<file path="src/rtl/load_unit.sv">
// Load responder: issues word reads to data memory, aligns/extends the returned
// word per funct3 and queues {data, rob_ix, exc} in a credit-protected FIFO.
module load_unit #(
   parameter int unsigned ROB_IX      = 2,
   parameter int unsigned MEM_LATENCY = 2,
   parameter int unsigned RESP_DEPTH  = 4,
   parameter int unsigned MEM_AW      = 12
) (
   input  logic              clk_in,
   input  logic              rst_in,
   input  logic              flush_in,
   input  logic              req_valid_in,
   input  logic [31:0]       req_addr_in,
   input  logic [ROB_IX:0]   req_rob_ix_in,
   input  logic [2:0]        req_funct3_in,
   output logic              req_read_out,
   output logic              mem_en_out,
   output logic [MEM_AW-1:0] mem_addr_out,
   input  logic [31:0]       mem_rdata_in,
   output logic              result_valid_out,
   output logic [31:0]       result_data_out,
   output logic [ROB_IX:0]   result_rob_ix_out,
   output logic              result_exc_out,
   input  logic              result_ready_in
);
   localparam int unsigned PTR_W = (RESP_DEPTH > 1) ? $clog2(RESP_DEPTH) : 1;
   localparam int unsigned CNT_W = $clog2(RESP_DEPTH + 1);

   typedef struct packed {
      logic [ROB_IX:0] rob_ix;
      logic [2:0]      funct3;
      logic [1:0]      off;
      logic            exc;
   } pipe_t;

   typedef struct packed {
      logic [31:0]     data;
      logic [ROB_IX:0] rob_ix;
      logic            exc;
   } resp_t;

   logic             pipe_vld_q [MEM_LATENCY];
   pipe_t            pipe_q     [MEM_LATENCY];
   resp_t            fifo_q     [RESP_DEPTH];
   logic [PTR_W-1:0] wr_ptr_q, rd_ptr_q;
   logic [CNT_W-1:0] count_q, credit_q;

   logic       accept, illegal, push, pop;
   pipe_t      head;
   resp_t      fmt;
   logic [7:0] byte_v;
   logic [15:0] half_v;
   logic       unused_addr_hi;

   assign unused_addr_hi = ^req_addr_in[31:MEM_AW+2];

   function automatic logic [PTR_W-1:0] ptr_inc(input logic [PTR_W-1:0] p);
      return (p == PTR_W'(RESP_DEPTH - 1)) ? '0 : p + 1'b1;
   endfunction

   // Request legality: alignment per access size, unsupported funct3 codes
   always_comb begin
      illegal = 1'b0;
      case (req_funct3_in)
         3'd0, 3'd4: illegal = 1'b0;
         3'd1, 3'd5: illegal = req_addr_in[0];
         3'd2:       illegal = |req_addr_in[1:0];
         default:    illegal = 1'b1;
      endcase
   end

   // Accept while a response slot is guaranteed; credit is registered so no ready path
   assign accept       = rst_in & req_valid_in & ~flush_in & (credit_q < CNT_W'(RESP_DEPTH));
   assign req_read_out = accept;
   assign mem_en_out   = accept & ~illegal;
   assign mem_addr_out = rst_in ? req_addr_in[MEM_AW+1:2] : '0;

   // Tag pipe matching the memory latency; flush drops every in-flight read
   always_ff @(posedge clk_in or negedge rst_in) begin
      if (!rst_in) begin
         for (int i = 0; i < MEM_LATENCY; i++) begin
            pipe_vld_q[i] <= 1'b0;
            pipe_q[i]     <= '0;
         end
      end else begin
         pipe_vld_q[0]    <= accept;
         pipe_q[0].rob_ix <= req_rob_ix_in;
         pipe_q[0].funct3 <= req_funct3_in;
         pipe_q[0].off    <= req_addr_in[1:0];
         pipe_q[0].exc    <= illegal;
         for (int i = 1; i < MEM_LATENCY; i++) begin
            pipe_vld_q[i] <= pipe_vld_q[i-1];
            pipe_q[i]     <= pipe_q[i-1];
         end
         if (flush_in) begin
            for (int i = 0; i < MEM_LATENCY; i++) pipe_vld_q[i] <= 1'b0;
         end
      end
   end

   // Byte/half extraction and sign/zero extension at pipe exit
   always_comb begin
      head       = pipe_q[MEM_LATENCY-1];
      byte_v     = mem_rdata_in[{head.off, 3'b000} +: 8];
      half_v     = mem_rdata_in[{head.off[1], 4'b0000} +: 16];
      fmt.rob_ix = head.rob_ix;
      fmt.exc    = head.exc;
      fmt.data   = '0;
      if (!head.exc) begin
         case (head.funct3)
            3'd0:    fmt.data = {{24{byte_v[7]}}, byte_v};
            3'd1:    fmt.data = {{16{half_v[15]}}, half_v};
            3'd2:    fmt.data = mem_rdata_in;
            3'd4:    fmt.data = {24'd0, byte_v};
            3'd5:    fmt.data = {16'd0, half_v};
            default: fmt.data = '0;
         endcase
      end
   end

   assign push = pipe_vld_q[MEM_LATENCY-1] & ~flush_in;
   assign pop  = result_valid_out & result_ready_in & ~flush_in;

   // Response FIFO and outstanding-load credit
   always_ff @(posedge clk_in or negedge rst_in) begin
      if (!rst_in) begin
         wr_ptr_q <= '0;
         rd_ptr_q <= '0;
         count_q  <= '0;
         credit_q <= '0;
         for (int i = 0; i < RESP_DEPTH; i++) fifo_q[i] <= '0;
      end else if (flush_in) begin
         wr_ptr_q <= '0;
         rd_ptr_q <= '0;
         count_q  <= '0;
         credit_q <= '0;
      end else begin
         if (push) begin
            fifo_q[wr_ptr_q] <= fmt;
            wr_ptr_q         <= ptr_inc(wr_ptr_q);
         end
         if (pop) rd_ptr_q <= ptr_inc(rd_ptr_q);
         count_q  <= count_q + CNT_W'(push) - CNT_W'(pop);
         credit_q <= credit_q + CNT_W'(accept) - CNT_W'(pop);
      end
   end

   assign result_valid_out  = (count_q != '0);
   assign result_data_out   = fifo_q[rd_ptr_q].data;
   assign result_rob_ix_out = fifo_q[rd_ptr_q].rob_ix;
   assign result_exc_out    = fifo_q[rd_ptr_q].exc;

   // Credit makes a push into a full FIFO impossible
   a_no_overflow: assert property (@(posedge clk_in) disable iff (!rst_in)
      !(push && !pop && (count_q == CNT_W'(RESP_DEPTH))));

endmodule

</file>
<file path="config.mk">
export PLATFORM = asap7
export DESIGN_NAME = load_unit
export DESIGN_NICKNAME = d
export VERILOG_FILES = /design/src/rtl/load_unit.sv
export SDC_FILE = /design/constraint.sdc
export NUM_CORES = 1
export LEC_CHECK = 0
export BUFFER_PORTS_ARGS = -buffer_cell BUFx3_ASAP7_75t_R
export CAP_MARGIN = 20
export CORE_ASPECT_RATIO = 0.6
export CORE_MARGIN = 2
export CORE_UTILIZATION = 35
export CORNER = TC
export CTS_CLUSTER_DIAMETER = 15
export DETAILED_ROUTE_END_ITERATION = 10
export PLACE_DENSITY_LB_ADDON = 0.1
export SLEW_MARGIN = 30
export SYNTH_ARGS = -nofsm -noshare
export SYNTH_HDL_FRONTEND = slang
export SYNTH_SLANG_ARGS = --single-unit
</file>
<file path="constraint.sdc">
# times in ps, capacitances in fF
create_clock -name clk_in -period 300 [get_ports clk_in]
set_clock_uncertainty 15 [all_clocks]
set_input_delay 30 -clock clk_in [delete_from_list [all_inputs] [get_ports clk_in]]
set_output_delay 30 -clock clk_in [all_outputs]
set_load 1 [all_outputs]
</file>
<file path="asap7_excerpts/config.mk">
# Excerpt of asap7/config.mk
# The design's config.mk overrides what is set with ?=.
export DONT_USE_CELLS          = *x1p*_ASAP7* *xp*_ASAP7*
export DONT_USE_CELLS          += SDF* ICG*
export IO_PLACER_H             ?= M4
export IO_PLACER_V             ?= M5
export MIN_ROUTING_LAYER       ?= M2
export MIN_CLK_ROUTING_LAYER   ?= M4
export MAX_ROUTING_LAYER       ?= M7
</file>
<file path="asap7_excerpts/tech.lef">
# Excerpt of asap7/lef/asap7_tech_1x_201209.lef
LAYER M2
  TYPE ROUTING ;
  DIRECTION HORIZONTAL ;
  WIDTH 0.018 ;
  PITCH 0.045 0.036 ;
END M2
LAYER M3
  TYPE ROUTING ;
  DIRECTION VERTICAL ;
  PITCH 0.036 ;
  WIDTH 0.018 ;
END M3
LAYER M4
  TYPE ROUTING ;
  DIRECTION HORIZONTAL ;
  PITCH 0.048 ;
  WIDTH 0.024 ;
END M4
LAYER M5
  TYPE ROUTING ;
  DIRECTION VERTICAL ;
  PITCH 0.048 ;
  WIDTH 0.024 ;
END M5
LAYER M6
  TYPE ROUTING ;
  DIRECTION HORIZONTAL ;
  PITCH 0.064 ;
  WIDTH 0.032 ;
END M6
LAYER M7
  TYPE ROUTING ;
  DIRECTION VERTICAL ;
  PITCH 0.064 ;
  WIDTH 0.032 ;
  TYPE ROUTING ;
  DIRECTION VERTICAL ;
END M7
# Excerpt of asap7/lef/asap7sc7p5t_28_R_1x_220121a.lef
SITE asap7sc7p5t
  CLASS CORE ;
  SIZE 0.054 BY 0.270 ;
END asap7sc7p5t
</file>
<file path="asap7_excerpts/setRC.tcl">
# Excerpt of asap7/setRC.tcl
# Resistance in kohm and capacitance in fF, per um of wire. Final timing uses extracted values instead.
set_layer_rc -layer M2 -resistance 4.62311E-02 -capacitance 1.84542E-01
set_layer_rc -layer M3 -resistance 3.63251E-02 -capacitance 1.53955E-01
set_layer_rc -layer M4 -resistance 2.03083E-02 -capacitance 1.89434E-01
set_layer_rc -layer M5 -resistance 1.93005E-02 -capacitance 1.71593E-01
set_layer_rc -layer M6 -resistance 1.18619E-02 -capacitance 1.76146E-01
set_layer_rc -layer M7 -resistance 1.25311E-02 -capacitance 1.47030E-01
set_wire_rc -signal -resistance 3.23151E-02 -capacitance 1.73323E-01
set_wire_rc -clock -resistance 5.13971E-02 -capacitance 1.44549E-01
</file>
<file path="asap7_excerpts/cells.lib">
/* Parts of the Liberty data used for synthesis and timing (excerpt, values as in the source).
   Cells: for some kinds of gate, the type with the most total area after synthesis of the first
   run. It also covers part of the worst setup path after layout of the first run. Delay tables are
   given for some arcs of that path, cut to the rows and columns near its slews and loads. Of an
   arc's conditions, only those that set its delay on the path are kept. Further tables are
   examples, with their first few index points only. Units and nominal conditions, the same in each
   file, are given once. Other cells, attributes and tables are omitted. */
/* asap7/lib/NLDM/asap7sc7p5t_AO_RVT_TT_nldm_211120.lib.gz */
library (asap7sc7p5t_AO_RVT_TT_nldm_211120) {
  delay_model : table_lookup;
  capacitive_load_unit (1,ff);
  leakage_power_unit : "1pW";
  time_unit : "1ps";
  voltage_unit : "1V";
  nom_temperature : 25;
  nom_voltage : 0.7;
  operating_conditions (PVT_0P7V_25C) {
    process : 1;
    temperature : 25;
    voltage : 0.7;
  }
  lu_table_template (delay_template_7x7_x1) {
    variable_1 : input_net_transition;
    variable_2 : total_output_net_capacitance;
  }
  cell (AO21x1_ASAP7_75t_R) {
    area : 0.08748;
    pin (Y) {
      direction : output;
      function : "(A1 * A2) + (B)";
      timing () {
        related_pin : "B";
        timing_sense : positive_unate;
        timing_type : combinational;
        when : "(!A1 * A2)";
        cell_fall (delay_template_7x7_x1) {
          index_1 ("10, 20, 40");
          index_2 ("0.72, 1.44");
          values ( \
            "22.0584, 25.1099", \
            "24.6174, 27.6486", \
            "28.9417, 32.0751" \
          );
        }
      }
    }
    pin (A1) {
      direction : input;
      capacitance : 0.556025;
    }
    pin (A2) {
      direction : input;
      capacitance : 0.57002;
    }
    pin (B) {
      direction : input;
      capacitance : 0.570737;
    }
  }
  cell (AOI221x1_ASAP7_75t_R) {
    area : 0.20412;
    leakage_power () {
      value : 109.734;
    }
    pin (Y) {
      direction : output;
      function : "(!A1 * !B1 * !C) + (!A1 * !B2 * !C) + (!A2 * !B1 * !C) + (!A2 * !B2 * !C)";
    }
    pin (A1) {
      direction : input;
      capacitance : 0.882277;
    }
    pin (A2) {
      direction : input;
      capacitance : 0.835462;
    }
    pin (B1) {
      direction : input;
      capacitance : 0.88196;
    }
    pin (B2) {
      direction : input;
      capacitance : 0.841105;
    }
    pin (C) {
      direction : input;
      capacitance : 0.869254;
    }
  }
}
/* asap7/lib/NLDM/asap7sc7p5t_INVBUF_RVT_TT_nldm_220122.lib.gz */
library (asap7sc7p5t_INVBUF_RVT_TT_nldm_211120) {
  lu_table_template (delay_template_7x7_x1) {
    variable_1 : input_net_transition;
    variable_2 : total_output_net_capacitance;
  }
  cell (BUFx3_ASAP7_75t_R) {
    area : 0.08748;
    pin (Y) {
      direction : output;
      function : "A";
      timing () {
        related_pin : "A";
        timing_sense : positive_unate;
        timing_type : combinational;
        cell_fall (delay_template_7x7_x1) {
          index_1 ("5, 10, 20");
          index_2 ("1.44, 2.88");
          values ( \
            "16.6395, 18.8667", \
            "18.3329, 20.5664", \
            "22.0225, 24.2364" \
          );
        }
      }
    }
    pin (A) {
      direction : input;
      capacitance : 0.62959;
    }
  }
}
/* asap7/lib/NLDM/asap7sc7p5t_OA_RVT_TT_nldm_211120.lib.gz */
library (asap7sc7p5t_OA_RVT_TT_nldm_211120) {
  lu_table_template (delay_template_7x7_x1) {
    variable_1 : input_net_transition;
    variable_2 : total_output_net_capacitance;
  }
  cell (OA211x2_ASAP7_75t_R) {
    area : 0.11664;
    pin (Y) {
      direction : output;
      function : "(A1 * B * C) + (A2 * B * C)";
      timing () {
        related_pin : "B";
        timing_sense : positive_unate;
        timing_type : combinational;
        when : "(A1 * A2 * C)";
        cell_fall (delay_template_7x7_x1) {
          index_1 ("10, 20");
          index_2 ("1.44, 2.88");
          values ( \
            "36.8354, 40.8781", \
            "40.1358, 44.159" \
          );
        }
      }
    }
    pin (A1) {
      direction : input;
      capacitance : 0.488092;
    }
    pin (A2) {
      direction : input;
      capacitance : 0.516908;
    }
    pin (B) {
      direction : input;
      capacitance : 0.393812;
    }
    pin (C) {
      direction : input;
      capacitance : 0.404454;
    }
  }
}
/* asap7/lib/NLDM/asap7sc7p5t_SEQ_RVT_TT_nldm_220123.lib */
library (asap7sc7p5t_SEQ_RVT_TT_nldm_220123) {
  lu_table_template (delay_template_7x7) {
    variable_1 : input_net_transition;
    variable_2 : total_output_net_capacitance;
  }
  power_lut_template (passive_power_template_7x1) {
    variable_1 : input_transition_time;
  }
  cell (DFFASRHQNx1_ASAP7_75t_R) {
    area : 0.37908;
    leakage_power () {
      value : 288.555;
    }
    pin (QN) {
      direction : output;
      function : "IQN";
      timing () {
        related_pin : "CLK";
        timing_sense : non_unate;
        timing_type : rising_edge;
        cell_rise (delay_template_7x7) {
          index_1 ("10, 20, 40");
          index_2 ("0.72, 1.44");
          values ( \
            "53.0107, 58.1956", \
            "56.3661, 61.5683", \
            "61.9452, 67.1315" \
          );
        }
      }
    }
    pin (CLK) {
      direction : input;
      capacitance : 0.462899;
      internal_power () {
        when : "(!D * !RESETN * !SETN * !QN)";
        rise_power (passive_power_template_7x1) {
          index_1 ("5, 10");
          values ( \
            "0.267014, 0.264108" \
          );
        }
      }
    }
    pin (D) {
      direction : input;
      capacitance : 0.561679;
    }
    pin (RESETN) {
      direction : input;
      capacitance : 0.73979;
    }
    pin (SETN) {
      direction : input;
      capacitance : 1.07945;
    }
    ff (IQN,IQNN) {
      clear : "!SETN";
      clocked_on : "CLK";
      next_state : "!D";
      preset : "!RESETN";
    }
  }
}
/* asap7/lib/NLDM/asap7sc7p5t_SIMPLE_RVT_TT_nldm_211120.lib.gz */
library (asap7sc7p5t_SIMPLE_RVT_TT_nldm_211120) {
  lu_table_template (delay_template_7x7_x1) {
    variable_1 : input_net_transition;
    variable_2 : total_output_net_capacitance;
  }
  cell (NAND2x1_ASAP7_75t_R) {
    area : 0.08748;
    leakage_power () {
      value : 91.2355;
    }
    pin (Y) {
      direction : output;
      function : "(!A) + (!B)";
      timing () {
        related_pin : "B";
        timing_sense : negative_unate;
        timing_type : combinational;
        cell_fall (delay_template_7x7_x1) {
          index_1 ("10, 20, 40");
          index_2 ("0.72, 1.44");
          values ( \
            "8.14373, 10.2745", \
            "10.2158, 13.1088", \
            "12.9037, 16.8992" \
          );
        }
      }
    }
    pin (A) {
      direction : input;
      capacitance : 0.990183;
    }
    pin (B) {
      direction : input;
      capacitance : 0.990331;
    }
  }
}
</file>
### Cells and area after synthesis of the first run, for the excerpt's cell types

Cells by type
* DFFASRHQNx1: count 174, total area 65.960 um^2
* AOI221x1: count 68, total area 13.880 um^2
* AO21x1: count 101, total area 8.835 um^2
* NAND2x1: count 86, total area 7.523 um^2
* OA211x2: count 39, total area 4.549 um^2
* BUFx3: count 7, total area 0.612 um^2
* other types (26): count 404, total area 36.348 um^2
* total: count 879, total area 137.708 um^2

### Slew, load and delay along the final worst setup path of the first run

Extracted parasitics: loads include the wires, and delays are computed at the effective capacitance, not at the whole load.

* path kind: register to output
* launch clock arrival: 81.0 ps

Arc by arc
* DFFASRHQNx1: pins CLK -> QN, edges rise -> rise, input wire delay 0.0 ps, slew at the input 13.0 ps, fanout 1, load capacitance 1.22 fF, cell delay 57.6 ps
* BUFx6f: pins A -> Y, edges rise -> rise, input wire delay 0.0 ps, slew at the input 23.8 ps, fanout 5, load capacitance 10.88 fF, cell delay 25.8 ps
* BUFx12f: pins A -> Y, edges rise -> rise, input wire delay 2.5 ps, slew at the input 23.1 ps, fanout 7, load capacitance 17.28 fF, cell delay 25.0 ps
* BUFx12f: pins A -> Y, edges rise -> rise, input wire delay 1.0 ps, slew at the input 20.2 ps, fanout 6, load capacitance 12.21 fF, cell delay 21.3 ps
* NAND2x1: pins B -> Y, edges rise -> fall, input wire delay 4.3 ps, slew at the input 20.4 ps, fanout 1, load capacitance 0.48 fF, cell delay 9.3 ps
* OA211x2: pins B -> Y, edges fall -> fall, input wire delay 0.1 ps, slew at the input 10.1 ps, fanout 1, load capacitance 0.64 fF, cell delay 34.6 ps
* AO21x1: pins B -> Y, edges fall -> fall, input wire delay 0.0 ps, slew at the input 12.7 ps, fanout 1, load capacitance 1.32 fF, cell delay 25.2 ps
* BUFx3: pins A -> Y, edges fall -> fall, input wire delay 0.2 ps, slew at the input 15.8 ps, fanout 1, load capacitance 1.22 fF, cell delay 20.1 ps

* data arrival time: 308.3 ps
* data required time: 255.0 ps
* slack: -53.3 ps

==> metrics.md, run 1 <==
| Metric | Value |
|---|---|
| Status | complete, but fails checks |
| Failing checks | setup timing |
| Hold WC Path Type | input pin to async pin |
| Clock Path Buffers | 2 |
| Critical path's most frequent cell | BUFx12f |
| First-pass GRT wire length | 5690 um |
| Die W | 29.6 um |
| Buffers on Ports | 107 |
| Die area | roughly 570 sq um |
| Root Driver | BUFx8 |
| GRT Max-Usage Layer | M2 |
| Tcrit/Tclk final | 1.18 |
| Startpoint types | register |
| Final wirelength | 3910 um |
| Core footprint | 386 sq um |
| Endpoints failing setup | just over 100 |
| CP Class | register to output port |
| Worst Path Required | 255 ps |
| M4 wire length | 344 um |
| FMAX | 2.83 GHz |
| WP buf/inv | 4 |
| Peak VDD IR | 5.51 mV |
| DIE HEIGHT | between 15 and 20 um |
| Commonest non-fill, non-tap cells in the layout | DFFASRHQNx1 (174), TIEHIx1 (174), BUFx3 (148) |
| RSZ-0062 raised after global routing | yes |
| Area Growth Syn to Fin | 31.7% |
| Number of global-route vias before repair | 9181 |
| Reg2Reg Setup Slack | -17 ps |
| Critical path's largest stage delay | 58 ps |
| Detail Route Antenna Nets | 0 |
| Detailed Place HPWL | 2520 um |
| CP Cell Sequence | BUFx6f -> BUFx12f -> BUFx12f -> NAND2x1 -> OA211x2 -> AO21x1 -> BUFx3 |
| Drt drc | 0 |
| # diodes | 0 |
| Slew @ Worst Pin | 125 ps |
| Reg2reg end | fifo_q[69] |
| M4 Use GR | 0.0231 |
| Worst r2r src | head[2] |
| M2 wire length | 1650 um |
| Yosys warnings | 1 |
| Sequential cell area fraction in the yosys report | 0.479 |
| Layout cell share with drive strength beyond 1 | 0.361 |
| Largest net degree at the start of global routing | 86 |
| Post-synthesis register bit count | 174 |
| Max-Cap Viols | 0 |
| Detail Route M3 WL | about 1800 um |
| Hold Slack | 0.220 ps |
| Drt first pass iters | 3 |
| DR iter-0 viols | 232 |
| Slowest-stage cell, CP | DFFASRHQNx1 |
| Cells after Synth | 879 |
| Initial Utilization | 0.357 |
| Worst Path Max Fanout | 7 |
| P per Cell Area | ~14000 nW/um^2 |
| Core Rows | 56 |
| I/O pin count | 126 |
| CP arrival | 308 ps |
| Fin crit period | 353 ps |
| Mapped Area | 138 sq um |
| Fill cells | 2057 |
| Average cell area after synthesis | approximately 0.16 sq um |
| Leakage | 142 nW |
| Global Route Usage Sum | 0.0818 |
| GRT Residual Overflow | 0 |
| PnR worst setup slack | -53.3 ps |
| Total CTS buffers | 17 |
| Max Transition Viols Final | 0 |
| Fin nets | ~1400 |
| GP Congestion | 0.555 |
| H-Tree Depth | 4 |
| Final hold vios | 0 |
| Post-placement setup slack | -10.8 ps |
| Cell variety after synth | 32 |
| Fraction of registers with async set/reset | 1.00 |
| FF-to-FF path depth | 6 |
| Vias | ~11000 |
| Crit. End Element | output port |
| Top FF cell, synth | DFFASRHQNx1 |
| Relative slew slack | 0.611 |
| Clock-pin slew on the worst setup and hold paths | 13 ps |
| DR WL/cell | 2.71 um |
| Cell family with most CP delay | buffers and inverters |
| M3 usage | 0.152 |
| TritonCTS clock tree | done |
| Skew-Pair Late Insertion Delay | 82 ps |
| Clock Sinks | ~170 |
| Drt via density | 7.44 |
| M2 Use GR | 0.209 |
[how the worst max path moves through the flow]
stage,endpoint,cells after the start,startpoint
floorplan,credit_q[2],8,count_q[1]
global placement,credit_q[2],8,count_q[2]
detailed placement,credit_q[2],8,count_q[2]
CTS,result_data_out[14],7,rd_ptr_q[0]
global route,result_data_out[21],7,rd_ptr_q[0]
finish,result_data_out[21],7,rd_ptr_q[0]
[final cells by class]
type	count	area [sq um]	share of cell area
Sequential cell	174	66.0	0.364
Multi-Input combinational cell	541	63.0	0.347
Timing Repair Buffer	289	28.8	0.159
Tie cell	174	7.61	0.0420
Clock buffer	25	6.88	0.0380
Inverter	97	4.30	0.0237
Tap cell	141	4.11	0.0227
Clock inverter	5	0.671	0.00370
[timing repair]
item / 4_1_cts / 5_1_grt
hold buffers: 91 / 1
cloned: 15 / 2
endpoints found under the setup margin: 138 / 153
resized for setup: 44 / 27
pin swaps: 3 / 23
setup buffers: 8 / 5
endpoints found under the hold margin: 135 / 1
[synthesized netlist by cell type (3+ instances only)]
library cell,instances,area (sq um)
XNOR2x2,7,1.12
AOI21x1,13,1.52
BUFx12f,4,1.05
DFFASRHQNx1,174,66.0
AND2x2,40,3.50
AOI221x1,68,13.9
OAI22x1,45,6.56
AND2x4,4,0.583
AO21x1,101,8.84
AND3x1,13,1.14
AO32x1,11,1.28
BUFx2,58,4.23
XOR2x2,4,0.642
OAI21x1,3,0.350
OA21x2,12,1.22
BUFx3,7,0.612
NAND2x1,86,7.52
INVx1,97,4.24
OA211x2,39,4.55
OR3x1,14,1.22
NOR2x1,45,3.94
OR2x2,16,1.40
AND4x1,5,0.510
[metal layers]
| layer | vias to the layer above | part of all wire |
|---|---|---|
| M1 | 3714 | - |
| M4 | 114 | 0.088 |
| M3 | 620 | 0.46 |
| M7 | - | 0 |
| M2 | 6313 | 0.42 |
| M6 | 0 | 0 |
| M5 | 0 | 0.032 |
[logic make-up (layout without fill, tap and decap cells)]
family / Yosys count / count (layout) / synth area share
AOI/OAI and AO/OA: 293 / 293 / 0.279
xor gates and xnor gates: 11 / 11 / 0.0128
adders and majority gates: 2 / 2 / 0.00296
buffers and inverters: 167 / 416 / 0.0746
DFF: 174 / 174 / 0.479
other: 1 / 174 / 0.000318
and+or+nand+nor: 231 / 235 / 0.152
[worst register-to-register path, stage delays in order (launching register included)]
cell and delay (ps):
DFFASRHQNx1 59, BUFx6f 26, NAND2x2 16, OA211x2 38
OR4x2 66, AND2x6 44, AOI221x1 23
[per-stage QoR]
step	power, mW	setup TNS (ps)	area, sq um	instances	utilization
after CTS	2.54	-2400	178	1436	0.462
after floorplan	1.34	-13.6	145	1052	-
final	2.57	-2397	181	1446	0.469
after global placement	1.64	-11.4	160	1292	0.414
after global routing	2.66	-3073	181	1446	0.469
after detailed placement	1.64	-18.4	160	1292	0.414
[power breakdown]
group / switching, mW / internal [mW]
combinational: 0.439 / 0.573
sequential: 0.0760 / 0.705
clock: 0.291 / 0.490
total: 0.806 / 1.77
[sequential cells by signal, summed over array words and instances, names as in the netlist]
register	flops
count_q	3
pipe_vld_q	2
fifo_q	144
pipe_q	9
credit_q	3
fmt	4
head	5
rd_ptr_q	2
wr_ptr_q	2
Note: power is estimated with default switching activity, not from simulation.
==> inputs of run 2 (changes only) <==
--- a/config.mk
+++ b/config.mk
@@ -5,7 +5,7 @@
 export SDC_FILE = /design/constraint.sdc
 export NUM_CORES = 1
 export LEC_CHECK = 0
-export BUFFER_PORTS_ARGS = -buffer_cell BUFx3_ASAP7_75t_R
+export BUFFER_PORTS_ARGS = -buffer_cell BUFx4_ASAP7_75t_R
 export CAP_MARGIN = 20
 export CORE_ASPECT_RATIO = 0.6
 export CORE_MARGIN = 2
==> constraint.sdc (replaced) <==
# times in ps, capacitances in fF
create_clock -name clk_in -period 380 [get_ports clk_in]
set_clock_uncertainty 15 [all_clocks]
set_input_delay 38 -clock clk_in [delete_from_list [all_inputs] [get_ports clk_in]]
set_output_delay 38 -clock clk_in [all_outputs]
set_load 1 [all_outputs]
==> metrics.md, run 2 (synthesis results as in run 1) <==
| Metric | Value |
|---|---|
| Clock-pin slew on the worst setup and hold paths | 14 ps |
| Buffers on Ports | 107 |
| Fin crit period | 369 ps |
| Root Driver | BUFx8 |
| Leakage | 123 nW |
| Drt via density | 7.43 |
| Commonest non-fill, non-tap cells in the layout | DFFASRHQNx1 (174), TIEHIx1 (174), BUFx4 (106) |
| Skew-Pair Late Insertion Delay | 83 ps |
| Crit. End Element | output port |
| Max-Cap Viols | 0 |
| Core footprint | 386 sq um |
| Worst Path Max Fanout | 27 |
| Final wirelength | 3780 um |
| RSZ-0062 raised after global routing | no |
| DR WL/cell | 2.78 um |
| Most flops, register | fifo_q |
| Clock Sinks | 174 |
| Setup TNS Final | 0 ps |
| Number of global-route vias before repair | between 8000 and 9000 |
| Critical path's largest stage delay | about 58 ps |
| Hold WC Path Type | input pin to register |
| Global Route Usage Sum | 0.0789 |
| Die W | 29.6 um |
| P per Cell Area | 11100 nW/um^2 |
| Initial Utilization | 0.357 |
| Drt drc | 0 |
| DP Area | around 160 sq um |
| Core Rows | 56 |
| Vias | 10100 |
| Tcrit/Tclk final | 0.972 |
| GP Congestion | about 0.56 |
| Fin nets | 1280 |
| Largest net degree at the start of global routing | 123 |
| Drt first pass iters | 4 |
| Relative slew slack | 0.380 |
| CP Cell Sequence | BUFx6f -> BUFx24 -> NAND2x1 -> OA211x2 -> AO21x1 -> BUFx4 |
| Clock Path Buffers | 2 |
| Endpoints failing setup | 0 |
| CP Class | register to output port |
| Final hold vios | 0 |
| DR iter-0 viols | 250 |
| TritonCTS clock tree | done |
| Startpoint types | register |
| Max Transition Viols Final | 0 |
| Peak VDD IR | 3.83 mV |
| Status | complete, no violations |
| Die area | 573 sq um |
| GRT Residual Overflow | 0 |
| H-Tree Depth | 4 |
| FMAX | about 2.7 GHz |
| Detailed Place HPWL | 2430 um |
| DIE HEIGHT | 19.4 um |
| Fill cells | between 1500 and 2000 |
| First-pass GRT wire length | 5460 um |
| Slowest-stage cell, CP | DFFASRHQNx1 |
| I/O pin count | 126 |
| Total CTS buffers | 17 |
| Slew @ Worst Pin | 198 ps |
| Hold Slack | roughly 3.8 ps |
| CP arrival | 316 ps |
| Area Growth Syn to Fin | 24.1% |
| Detail Route Antenna Nets | 0 |
| Layout cell share with drive strength beyond 1 | 0.297 |
| # diodes | 0 |
| Worst Path Required | roughly 330 ps |
| Max FFs per register | 144 |
| Final instance area | 171 sq um |
[run 2: power breakdown]
part / switching, mW / internal [mW] / total [mW] / leakage, nW
combinational: 0.307 / 0.383 / 0.690 / 81.0
sequential: 0.0620 / 0.556 / 0.618 / 31.2
clock: 0.252 / 0.337 / 0.589 / 10.5
total: 0.621 / 1.28 / 1.90 / 123
[run 2: cell type report]
| cell class | instances | area, sq um | area share |
|---|---|---|---|
| inverters | 97 | 4.24 | 0.0248 |
| flip-flops and latches | 174 | 66.0 | 0.386 |
| multi-input cells | 537 | 61.4 | 0.359 |
| well taps | 141 | 4.11 | 0.0241 |
| clock inverters | 13 | 1.69 | 0.00989 |
| tie cells | 174 | 7.61 | 0.0445 |
| repair buffers | 202 | 20.2 | 0.118 |
| clock buffers | 19 | 5.69 | 0.0333 |
[run 2: final timing paths]
path	startpoint	endpoint	slack (ps)	cells after the start
max	rd_ptr_q[0]	result_data_out[3]	11	6
min	result_ready_in	rd_ptr_q[0]	4	4
max reg2reg	head[2]	fifo_q[84]	13	5
min reg2reg	pipe_q[12]	head[3]	28	1
max in group asynchronous	rst_in	fifo_q[130]	221	5
min in group asynchronous	rst_in	fifo_q[110]	6	4
[run 2: repair_timing]
action | 4_1_cts | 5_1_grt
hold endpoints to repair | 211 | 1
pin swaps | 10 | 5
endpoints found under the setup margin | 22 | 35
hold buffers | 60 | 1
resized for setup | 4 | 3
cloned | 2 | 1
setup buffers | 3 | 0
[run 2: critical path: cells and delay by family (launching register included)]
family | cells | cell delay, ps
buf+inv | 3 | 78
compound gates | 2 | 66
simple gates | 1 | 13
flops | 1 | 58
[run 2: layer usage]
metal	GRT usage	up-vias	share of wire	wire length, um
M6	0	0	0	0
M1	-	3530	-	-
M2	0.197	5892	0.42	1600
M7	0	-	0	0
M3	0.148	542	0.46	1740
M5	0.0222	0	0.040	151
M4	0.0199	116	0.076	288
[run 2: per-stage QoR]
stage               power (mW)  utilization  worst slack, ps  std cells
finish                    1.90        0.443             10.5       1357
global route              1.97        0.443            0.138       1357
CTS                       1.90        0.441            0.680       1354
detailed placement        1.27        0.407             29.0       1257
global placement          1.27        0.407             31.7       1257
floorplan                 1.05            -             56.5       1052
==> inputs of run 3 (changes only) <==
--- a/config.mk
+++ b/config.mk
@@ -5,8 +5,11 @@
 export SDC_FILE = /design/constraint.sdc
 export NUM_CORES = 1
 export LEC_CHECK = 0
+export ABC_AREA = 1
 export BUFFER_PORTS_ARGS = -buffer_cell BUFx4_ASAP7_75t_R
 export CAP_MARGIN = 20
+export CELL_PAD_IN_SITES_DETAIL_PLACEMENT = 2
+export CELL_PAD_IN_SITES_GLOBAL_PLACEMENT = 2
 export CORE_ASPECT_RATIO = 0.6
 export CORE_MARGIN = 2
 export CORE_UTILIZATION = 35
==> metrics.md, run 3 <==
| Metric | Value |
|---|---|
| Yosys warnings | 1 |
| Leakage | 139 nW |
| Average cell area after synthesis | 0.147 sq um |
| Final wirelength | 3980 um |
| Placed Instances | 1344 |
| Peak VDD IR | 4.21 mV |
| Synth top area share | 0.467 |
| Net Sw Frac | 0.327 |
| DP Area | 161 sq um |
| Top FF cell, synth | DFFASRHQNx1 |
| TritonCTS clock tree | done |
| CP Class | register to output port |
| Top cells by count, synth | AO21x1 (225), DFFASRHQNx1 (174), OAI21x1 (138) |
| Crit. End Element | output port |
| Total CTS buffers | 17 |
| Drt via density | 7.16 |
| DR iter-0 viols | 168 |
| Commonest non-fill, non-tap cells in the layout | AO21x1 (225), DFFASRHQNx1 (174), TIEHIx1 (174) |
| Cell Count, Final, Fillers Out | 1420 |
| DR WL/cell | 2.80 um |
| Post-synthesis register bit count | ~170 |
| CP Cell Sequence | BUFx3 -> BUFx4f -> AO21x1 -> NAND2x1 -> BUFx4 |
| Buffers on Ports | 107 |
| Layout cell share with drive strength beyond 1 | 0.278 |
| Detail Route Antenna Nets | 0 |
| Die area | approximately 590 sq um |
| Mapped Area | 141 sq um |
| # diodes | 0 |
| FMAX | 2.71 GHz |
| Fraction of registers with async set/reset | 1.00 |
| Most flops, register | fifo_q |
| Detail Route M3 WL | between 1500 and 2000 um |
| Hold WC Path Type | input pin to async pin |
| Compound-gate portion of the synthesized area | 0.287 |
| Reg2Reg Setup Slack | 28 ps |
| First-pass GRT wire length | about 5800 um |
| Sequential cell area fraction in the yosys report | 0.467 |
| Synth area leader | DFFASRHQNx1 |
| Max-Cap Viols | 0 |
| Number of global-route vias before repair | 9750 |
| Post-synthesis adder-cell area fraction | 0.00289 |
| Core Rows | 57 |
| Area contributors post-synth | DFFASRHQNx1 (47%), AO21x1 (14%), OAI21x1 (11%), OR2x2 (3.8%), NAND2x1 (3.3%) |
| Tcrit/Tclk final | 0.971 |
| Relative slew slack | 0.506 |
| Global Route Usage Sum | 0.0801 |
| Clock-pin slew on the worst setup and hold paths | between 10 and 15 ps |
| Worst Path Max Fanout | 31 |
| Skew-Pair Late Insertion Delay | 82 ps |
| Largest net degree at the start of global routing | 135 |
| Core footprint | 398 sq um |
| Fin crit period | between 300 and 400 ps |
| P per Cell Area | 10900 nW/um^2 |
| H-Tree Depth | 4 |
| Initial Utilization | 0.355 |
| Main combinational cell family by area after synthesis | compound AO/OA/AOI/OAI gates |
| Endpoints failing setup | 0 |
| Die W | 29.9 um |
| Fin nets | 1341 |
| Drt drc | 0 |
| Xor and xnor area share after synthesis | 0.00341 |
| Drt first pass iters | 3 |
| Detailed Place HPWL | 2610 um |
| Cell variety after synth | 33 |
| Cell family with most CP delay | buffers and inverters |
| Slew @ Worst Pin | 158 ps |
| Net switching power figure | 0.616 mW |
| Status | complete, no violations |
| M2 wire length | 1660 um |
| Cells after Synth | just under 1000 |
| Max Transition Viols Final | 0 |
| WP buf/inv | 3 |
| I/O pin count | 126 |
| Clock Path Buffers | 2 |
| Post-synthesis simple-gate area fraction | 0.177 |
| Hold Slack | 5.32 ps |
| Max FFs per register | 144 |
| Root Driver | BUFx8 |
| CP arrival | 316 ps |
| Clock power frac | 0.321 |
| Comb pwr share | 0.359 |
| Reg power frac | 0.320 |
| GP Congestion | 0.557 |
| M4 wire length | 240 um |
| GRT Residual Overflow | 0 |
| Vias | 10200 |
| Area Growth Syn to Fin | 22.7% |
| P_int | ~1.3 mW |
| Top-count cell post-synth | AO21x1 |
| DIE HEIGHT | 19.6 um |
| Final hold vios | 0 |
| Critical path's largest stage delay | 75 ps |
| Worst Path Required | 327 ps |
| Clock Sinks | 174 |
| Slowest-stage cell, CP | DFFASRHQNx1 |
| Most common cell after layout, fill and taps aside | AO21x1 |
| Startpoint types | register |
| Final instance area | 173 sq um |
==> run 3: what timing repair did <==
item,CTS,global route
hold buffers,39,0
gates resized for setup,0,11
setup endpoints to repair,0,26
hold endpoints to repair,58,0
setup buffers,0,2
==> run 3: path summary, 6_finish.rpt <==
path / from / end / cells past startpoint
max: rd_ptr_q[0] / result_data_out[15] / 5
min: rst_in / fifo_q[27] / 3
max reg2reg: head[1] / fifo_q[15] / 8
min reg2reg: pipe_q[9] / fmt[0] / 1
max in group asynchronous: rst_in / fifo_q[47] / 5
min in group clk_in: flush_in / credit_q[0] / 5
==> run 3: cell families after synthesis <==
family          count (synthesis)
other cells                     1
xor+xnor                        3
simple gates                  250
fa+ha+maj                       2
flops                         174
compound gates                400
buf+inv                       131
==> run 3: area by class of cell <==
class	instances	area, sq um
Fill cell	2492	225
Multi-Input combinational cell	655	66.4
Sequential cell	174	66.0
Timing Repair Buffer	182	18.5
Tie cell	174	7.61
Clock buffer	21	5.99
Tap cell	143	4.17
Inverter	60	2.74
Clock inverter	11	1.79
==> run 3: power groups by stage <==
stage                     Combinational, mW  Sequential (mW)  Clock (mW)
after floorplan                       0.450            0.605           0
after global placement                0.655            0.612           0
after detailed placement              0.659            0.612           0
after CTS                             0.669            0.602       0.615
after global routing                  0.715            0.606       0.631
final                                 0.677            0.603       0.606
==> run 3: worst reg2reg max path, delay by kind of cell (launching register included) <==
kind	cells	stage delay, ps
compound gates	2	36
simple gates	3	110
buf+inv	3	84
flops	1	80
==> run 3: per-stage QoR <==
stage | total power, mW | TNS (ps) | worst slack (ps) | util
2_1_floorplan | 1.05 | 0 | 76.2 | -
3_3_place_gp | 1.27 | 0 | 41.1 | 0.405
3_5_place_dp | 1.27 | 0 | 38.7 | 0.405
4_1_cts | 1.89 | 0 | 1.39 | 0.432
5_1_grt | 1.95 | -1.07 | -1.07 | 0.435
6_report | 1.89 | 0 | 10.9 | 0.435
==> run 3: layer usage <==
layer,global-route usage,up-vias,share of wire
M1,-,3634,-
M2,0.189,5969,0.42
M3,0.159,451,0.49
M4,0.0217,119,0.060
M5,0.0204,0,0.035
M6,0,0,0
M7,0,-,0
